### src/rtl/mem_responder_if.sv
// Request/response bundle between a requester and mem_responder.
// Latency: none (wires only).
// Backpressure: none here; the requester must watch busy / en_out.
// Signals: en_in, ldr_rom[1:0], rom_addr[15:0], rom_data[15:0] toward the responder;
//          rdata[15:0], en_out, busy, err back to the requester.
interface mem_responder_if;
    logic        en_in;
    logic [1:0]  ldr_rom;
    logic [15:0] rom_addr;
    logic [15:0] rom_data;
    logic [15:0] rdata;
    logic        en_out;
    logic        busy;
    logic        err;

    modport master (
        output en_in, ldr_rom, rom_addr, rom_data,
        input  rdata, en_out, busy, err
    );

    modport slave (
        input  en_in, ldr_rom, rom_addr, rom_data,
        output rdata, en_out, busy, err
    );
endinterface

### src/rtl/mem_responder.sv
// Single-port 2^DEPTH_LOG2 x 16 word store that serves one load/store/no-op per request.
// Latency: en_out pulses in the 2nd cycle after the en_in sampling edge; one request per 3 cycles.
// Backpressure: en_in is only sampled in IDLE; requests seen while busy (or in DONE) are dropped.
// Ports: clk, rst (async, active low), bus (mem_responder_if.slave).
// Optional feature: define MEM_RANGE_CHK_EN to flag/suppress accesses with nonzero
// rom_addr[15:DEPTH_LOG2]; without it upper address bits alias and err stays 0.
module mem_responder #(
    parameter int DEPTH_LOG2 = 8
) (
    input  logic            clk,
    input  logic            rst,
    mem_responder_if.slave  bus
);
    localparam int DEPTH = 1 << DEPTH_LOG2;

    localparam logic [1:0] ST_INIT   = 2'd0;
    localparam logic [1:0] ST_IDLE   = 2'd1;
    localparam logic [1:0] ST_ACCESS = 2'd2;
    localparam logic [1:0] ST_DONE   = 2'd3;

    localparam logic [1:0] CMD_LOAD  = 2'b01;
    localparam logic [1:0] CMD_STORE = 2'b10;

    logic [1:0]            state_q, state_d;
    logic [DEPTH_LOG2-1:0] cnt_q, cnt_d;
    logic [1:0]            cmd_q, cmd_d;
    logic [15:0]           addr_q, addr_d;
    logic [15:0]           wdat_q, wdat_d;
    logic [15:0]           rdata_q, rdata_d;
    logic                  en_out_q, en_out_d;
    logic                  err_q, err_d;

    logic [15:0]           mem_q [DEPTH];
    logic                  mem_we;
    logic [DEPTH_LOG2-1:0] mem_widx;
    logic [15:0]           mem_wdat;
    logic [DEPTH_LOG2-1:0] idx;
    logic [15:0]           rd_word;
    logic                  oor;

    assign idx     = addr_q[DEPTH_LOG2-1:0];
    assign rd_word = mem_q[idx];

`ifdef MEM_RANGE_CHK_EN
    assign oor = (addr_q >> DEPTH_LOG2) != 16'h0000;
`else
    // Upper address bits are deliberately ignored: addresses alias modulo DEPTH.
    logic addr_hi_unused;
    assign addr_hi_unused = |(addr_q >> DEPTH_LOG2);
    assign oor            = 1'b0;
`endif

    always_comb begin
        state_d  = state_q;
        cnt_d    = cnt_q;
        cmd_d    = cmd_q;
        addr_d   = addr_q;
        wdat_d   = wdat_q;
        rdata_d  = rdata_q;
        en_out_d = 1'b0;
        err_d    = err_q;
        mem_we   = 1'b0;
        mem_widx = idx;
        mem_wdat = wdat_q;

        case (state_q)
            ST_INIT: begin
                // Zero one word per cycle; this also runs while rst is held low,
                // which is harmless because the sweep restarts from word 0.
                mem_we   = 1'b1;
                mem_widx = cnt_q;
                mem_wdat = 16'h0000;
                if (&cnt_q) begin
                    cnt_d   = '0;
                    state_d = ST_IDLE;
                end else begin
                    cnt_d = cnt_q + DEPTH_LOG2'(1);
                end
            end
            ST_IDLE: begin
                if (bus.en_in) begin
                    cmd_d   = bus.ldr_rom;
                    addr_d  = bus.rom_addr;
                    wdat_d  = bus.rom_data;
                    state_d = ST_ACCESS;
                end
            end
            ST_ACCESS: begin
                // en_out is registered here so it is high during DONE.
                en_out_d = 1'b1;
                state_d  = ST_DONE;
                case (cmd_q)
                    CMD_LOAD: begin
                        rdata_d = oor ? 16'hFFFF : rd_word;
                        err_d   = oor;
                    end
                    CMD_STORE: begin
                        mem_we = !oor;
                        err_d  = oor;
                    end
                    default: err_d = 1'b0;
                endcase
            end
            default: state_d = ST_IDLE;    // ST_DONE
        endcase
    end

    always_ff @(posedge clk or negedge rst) begin
        if (!rst) begin
            state_q  <= ST_INIT;
            cnt_q    <= '0;
            cmd_q    <= 2'b00;
            addr_q   <= 16'h0000;
            wdat_q   <= 16'h0000;
            rdata_q  <= 16'h0000;
            en_out_q <= 1'b0;
            err_q    <= 1'b0;
        end else begin
            state_q  <= state_d;
            cnt_q    <= cnt_d;
            cmd_q    <= cmd_d;
            addr_q   <= addr_d;
            wdat_q   <= wdat_d;
            rdata_q  <= rdata_d;
            en_out_q <= en_out_d;
            err_q    <= err_d;
        end
    end

    // Storage array has no reset; the INIT sweep clears it.
    always_ff @(posedge clk) begin
        if (mem_we) begin
            mem_q[mem_widx] <= mem_wdat;
        end
    end

    assign bus.rdata  = rdata_q;
    assign bus.en_out = en_out_q;
    assign bus.err    = err_q;
    assign bus.busy   = (state_q != ST_IDLE);
endmodule

### src/flat_wrapper.sv
// flat-port wrapper written by rule: the top's interface ports become plain ports
module mem_responder_flat 
#(
    parameter int DEPTH_LOG2 = 8
)
  (clk, rst, bus_en_in, bus_ldr_rom, bus_rom_addr, bus_rom_data, bus_rdata, bus_en_out, bus_busy, bus_err);
  mem_responder_if bus_i ();
  input  logic clk;
  input  logic rst;
  input wire logic [$bits(bus_i.en_in)-1:0] bus_en_in;
  input wire logic [$bits(bus_i.ldr_rom)-1:0] bus_ldr_rom;
  input wire logic [$bits(bus_i.rom_addr)-1:0] bus_rom_addr;
  input wire logic [$bits(bus_i.rom_data)-1:0] bus_rom_data;
  output wire logic [$bits(bus_i.rdata)-1:0] bus_rdata;
  output wire logic [$bits(bus_i.en_out)-1:0] bus_en_out;
  output wire logic [$bits(bus_i.busy)-1:0] bus_busy;
  output wire logic [$bits(bus_i.err)-1:0] bus_err;
  assign bus_i.en_in = bus_en_in;
  assign bus_i.ldr_rom = bus_ldr_rom;
  assign bus_i.rom_addr = bus_rom_addr;
  assign bus_i.rom_data = bus_rom_data;
  assign bus_rdata = bus_i.rdata;
  assign bus_en_out = bus_i.en_out;
  assign bus_busy = bus_i.busy;
  assign bus_err = bus_i.err;
  mem_responder #(.DEPTH_LOG2(DEPTH_LOG2)) u_core (.clk(clk), .rst(rst), .bus(bus_i));
endmodule
### config.mk
export PLATFORM = ihp-sg13g2
export DESIGN_NAME = mem_responder_flat
export DESIGN_NICKNAME = d
export VERILOG_FILES = /design/src/rtl/mem_responder_if.sv /design/src/rtl/mem_responder.sv /design/src/flat_wrapper.sv
export SDC_FILE = /design/constraint.sdc
export NUM_CORES = 2
export LEC_CHECK = 0
export BUFFER_PORTS_ARGS = -buffer_cell sg13g2_buf_4
export CAP_MARGIN = 10
export CORE_UTILIZATION = 50
export DETAILED_ROUTE_END_ITERATION = 8
export GPL_TIMING_DRIVEN = 0
export PLACE_DENSITY = 0.68
export SYNTH_ARGS = -nofsm -noshare
export SYNTH_HDL_FRONTEND = slang
export SYNTH_SLANG_ARGS = --single-unit
### constraint.sdc
create_clock -name clk -period 1.7 [get_ports clk]
set_input_delay 0.255 -clock clk [delete_from_list [all_inputs] [get_ports clk]]
set_output_delay 0.255 -clock clk [all_outputs]
set_load 0.01 [all_outputs]
Word level (Yosys, flattened, before mapping)
Memories as Yosys holds them, arrays and structs flattened. A register that Yosys moved wholly into a read port is not among the register bits.
Cells that the tools add are included.
{"block": "op_classes", "eq_ne": 7, "addsub": 1, "n_reduce_logical": 6, "muxes": 11}
{"cell": "$mux 16", "count": 1}
{"cell": "$mux 8", "count": 2}
{"cell": "$add 8x1->8 const B", "count": 1}
{"cell": "$reduce_and 8->1", "count": 1}
{"cell": "$pmux 2 s3", "count": 1}
{"cell": "$reduce_and 2->1", "count": 3}
{"cell": "$eq 2x1->1 const B", "count": 2}
{"cell": "$eq 2x2->1 const B", "count": 2}
{"cell": "$mux 1", "count": 4}
{"cell": "$mux 2", "count": 2}
{"cell": "$ne 2x1->1 const B", "count": 2}
{"cell": "$logic_not 2->1", "count": 1}
{"cell": "$ne 2x2->1 const B", "count": 1}
{"cell": "$pmux 1 s2", "count": 1}
{"cell": "$logic_not 1->1", "count": 1}
{"block": "totals", "out_inout_bits": 19, "word_cells": 32, "ramBits": 4096, "reg_bits": 37, "memories": 1, "input_bits": 37}
{"name": "u_core.mem_q", "words": 256, "word_bits": 16, "rd": 1, "rd_clocked_by_memory_dff": 1, "write_ports": 1, "line": "mem_responder.sv:33", "source": "logic [15:0] mem_q [DEPTH];"}

Longest topological paths before layout
{"block": "logic_depth", "ltp_word": 5, "ltp_mapped": 15, "depth_no_buf": 9}

Worst setup path after synthesis
No wires, ideal clock.
{"block": "synth_path", "kind": "flip-flop to flip-flop", "start": "reg u_core.addr_q[2]", "end": "reg u_core.rdata_q[1] (netlist: u_core.bus.rdata[1]) (read register of u_core.mem_q)", "setup_time_ns": 0.125, "path_stages_with_launch": 11, "setup_slack_ns": 0.190, "path_buffers": 4, "arrival_ns": 1.385, "t_required_ns": 1.575, "period_less_slack_ns": 1.510, "cell_sequence": "dfrbpq_1 > buf_16 > buf_16 > buf_16 > buf_4 > mux4_1 > mux4_1 > and2_1 > nor4_1 > or3_1 > nand3_1"}
{"item": "start: declaration", "line": "mem_responder.sv:27", "source": "logic [15:0] addr_q, addr_d;"}
{"item": "start signal: assignment", "line": "mem_responder.sv:122", "source": "addr_q <= addr_d;"}
{"item": "end: declaration", "line": "mem_responder.sv:29", "source": "logic [15:0] rdata_q, rdata_d;"}

==> summary.md <==
| Metric | Value |
|---|---|
| Clock Skew | 0.0236 ns |
| Master of the slowest instance on the critical path | sg13g2_a221oi_1 |
| Required time at the endpoint of the critical path | 2.15 ns |
| Number of unique standard cell types used by synthesis | 40 |
| Net Sw Frac | 36.7% |
| Worst slew slack as a fraction of its limit | 55.2% |
| Synthesized-area fraction occupied by xor and xnor cells | 0.0314% |
| Level count of the clock H-tree | 7 |
| Net switching power figure | 170000 uW |
| Height of the die | 895 microns |
| Most frequent cells in the layout | sg13g2_dfrbpq_1 (4143), sg13g2_tiehi (4096), sg13g2_o21ai_1 (3356) |
| Via count of the first global-routing pass | 157000 |
| Area of the die | 0.800 sq mm |
| Minimum hold slack | 0.263 ns |
| Total vias in the final route | 183000 |
| Register area | 0.203 sq mm |
| Final ANT Viol Nets | 0 |
| HPWL reported at the end of detailed placement | 1430 mm |
| Share of layout cells above drive strength 1 | 15.5% |
| Maximum fanout along the worst path | 9 |
| TritonCTS clock tree | done |
| Fraction of the mapped netlist area in simple logic gates | 8.93% |
| Length of the first detailed-routing pass in iterations | 7 |
| Relative area change from synthesis to final layout | 27.1% |
| Netlist area before placement | 0.369 sq mm |
| Global Route Usage Sum | 27.2% |
| Number of buffers added by the clock tree synthesis step | 716 |
| CTS root buffer | sg13g2_buf_16 |
| Number of cells produced by synthesis | 16300 |
| Maximum cell stage delay along the critical path | 0.94 ns |
| Slew at the pin with the worst max-slew slack | 1.12 ns |
| Number of top-level pins | 56 |
| Chip width | 895 microns |
| Internal portion of total power | 293000 uW |
| Clock transition at the register clock pins on the worst setup and hold paths after CTS | 0.03 ns |
| Count of pins over their slew limit | 0 |
| Total number of tap cells | 0 |
| Leakage power summed over all cells | 20.9 uW |
| Nature of the critical path startpoint | register |
| Number of max-fanout violations in the final report | 26 |
| Setup repair after global routing missed its margin | true |
| Count of routing violations after the opening detailed-route iteration | 31500 |
| Count of max-cap constraint violations | 0 |
| Part of the power in combinational logic | 43.7% |
| Residual overflow from global routing | 0 |
| RePlAce Congestion | 0.698 |
| DRC violations left | 0 |
| Fillcell total | 33500 |
| Wire per inst | 75.9 microns |
| Total length of routed wires | 1770 mm |
| Clock insertion delay at the later pin of the skew report | 0.59 ns |
| Share of power burned in registers | 35.7% |
| Tmin final | 3.46 ns |
| Final setup fails | 4132 |
| Most frequent standard cell in the layout excluding fill and tap cells | sg13g2_dfrbpq_1 |
| Total number of clock tree sinks | 4149 |
| Final setup slack of the worst path | -1.76 ns |
| F_max | 289 MHz |
| Final total negative setup slack | -3091.74 ns |
| Max rail drop VDD | 40400 uV |
| Pin count of the biggest net entering global routing | 17 |
| Ratio of routed vias to standard cells | 7.85 |
| Wire length of the first global-routing pass | 2140 mm |
| Share of the clock period used by the worst path after layout | 203% |
| Min-delay worst type | in -> reg |
| Synthesis warning total | 1 |
| Most used flip-flop cell after synthesis | sg13g2_dfrbpq_1 |
| Run status | finished, violations left |
| Power density normalized to cell area | 984 mW/mm^2 |
| Type of element capturing the critical path | register |
| Compound-Gate Fraction of Synth Area | 9.36% |
| Net count, final | 23300 |
| Multiplexer fraction of the synthesized cell area | 16.4% |
| Crit-path cells | buf_8 > buf_8 > buf_16 > nor2b_1 > buf_1 > buf_2 > buf_2 > a221oi_1 > o21ai_1 > nor4_2 > nor3_1 |
| Main combinational cell family by area after synthesis | multiplexers |
| Violations in the final reports | fanout limit, setup timing |
| Sequential area share after synthesis | 55.0% |
| Number of synthesized register bits | 4149 |
| Area of the core | 0.737 sq mm |
| Number of antenna violations at the first check in global routing | 70 |
| Avg Inst Size Synth | 22.7 sq um |
| Crit path DAT | 3.90 ns |
| Final Hold Fails | 0 |
| Initial Utilization | 50.1% |
| Category of the critical setup timing path | reg -> reg |
| Power share of the clock group | 20.6% |
| Area occupied by multi-input gates | 0.129 sq mm |
| Port-buffer cells | 46 |
| Clk buf depth | 5 |
| Number of standard-cell rows in the floorplan | 227 |
## logic make-up (layout without fill, tap and decap cells)
kind of cell,Yosys count,after routing
AND/OR/NAND/NOR,4211,4211
flip-flops,4149,4149
AO/OA/AOI/OAI,3709,3709
multiplexers,2238,2238
buffers and inverters,1935,4834
XOR/XNOR,8,8
other,2,4214
## stage by stage
stage               utilization [%]  setup slack (ns)  power [uW]  instance area (sq um)  instances
finish                         63.7             -1.76      462000                 470000      23400
floorplan                         -             0.190      233000                 399000      20300
detailed placement             56.3             -5.10      335000                 415000      22100
CTS                            62.0             -1.69      436000                 457000      22900
global placement               54.2             -2.00      310000                 400000      20400
global route                   63.6             -1.66      456000                 469000      23300
## Yosys cell counts, types with 206 or more instances
cell type | count | area share (%)
sg13g2_buf_2 | 206 | 0.51
sg13g2_nand2b_1 | 220 | 0.54
sg13g2_buf_16 | 222 | 2.7
sg13g2_mux2_1 | 1244 | 6.1
sg13g2_buf_1 | 339 | 0.67
sg13g2_o21ai_1 | 3356 | 8.2
sg13g2_buf_4 | 380 | 1.5
sg13g2_nand2_2 | 296 | 0.87
sg13g2_buf_8 | 757 | 4.8
sg13g2_dfrbpq_1 | 4149 | 55
sg13g2_mux4_1 | 994 | 10
sg13g2_nand2_1 | 3220 | 6.3
## routing by layer
metal   track usage (%)  routed length [microns]  part of all wire, %  up-vias
Metal5             5.35                   129000                  7.3        -
Metal4             14.5                   357000                   20     5028
Metal3             41.6                   709000                   40    19400
Metal2             48.8                   579000                   33    87400
Metal1                -                        -                    -    71600
## path summary, 6_finish.rpt
kind | from | to | slack, ns | cells after the start
max | u_core.addr_q[3] | u_core.bus.rdata[12] | -1.76 | 11
max in group asynchronous | rst | u_core.bus.rdata[1] | 0.48 | 5
min | bus_rom_data[14] | u_core.wdat_q[14] | 0.26 | 3
min reg2reg | u_core.mem_q[217][12] | u_core.mem_q[217][12] | 0.28 | 2
max reg2reg | u_core.addr_q[3] | u_core.bus.rdata[12] | -1.76 | 11
min in group asynchronous | rst | u_core.addr_q[0] | 0.52 | 3
## what timing repair did
action / 4_1_cts / 5_1_grt
endpoints found under the hold margin: 35 / 1
hold buffers: 36 / 1
pin swaps: 103 / 186
gates resized for setup: 1126 / 883
setup endpoints to repair: 4129 / 4134
setup buffers: 113 / 311
## registers in the layout, indices dropped and copies added, names as in the netlist
signal	count
u_core.bus.rdata	16
u_core.addr_q	8
u_core.mem_q	4096
u_core.wdat_q	16
u_core.state_q	2
u_core.bus.en_out	1
u_core.cnt_q	8
u_core.cmd_q	2
## power by group through the flow
stage          combinational [uW]  clock (uW)  sequential (uW)
2_1_floorplan               70900           0           162000
3_3_place_gp               145000           0           165000
3_5_place_dp               169000           0           165000
4_1_cts                    179000       93100           164000
5_1_grt                    194000       96800           165000
6_report                   202000       95200           165000
## worst max-delay path, delay by kind of cell, from the launching register on
kind | cells | cell delay, ns
AOI/OAI and AO/OA | 2 | 1.34
buffers and inverters | 6 | 1.20
and+or+nand+nor | 3 | 0.57
DFF | 1 | 0.19
## cell type report
type	count	area share, %
inverter	31	0.0433
antenna	117	0.136
buffer	1897	8.96
sequential	4149	43.3
clock buffer	724	6.99
tie	4097	6.33
multi-input combinational	10200	27.4
timing repair buffer	2182	6.89
No activity file was read; power rests on OpenSTA's default activity.
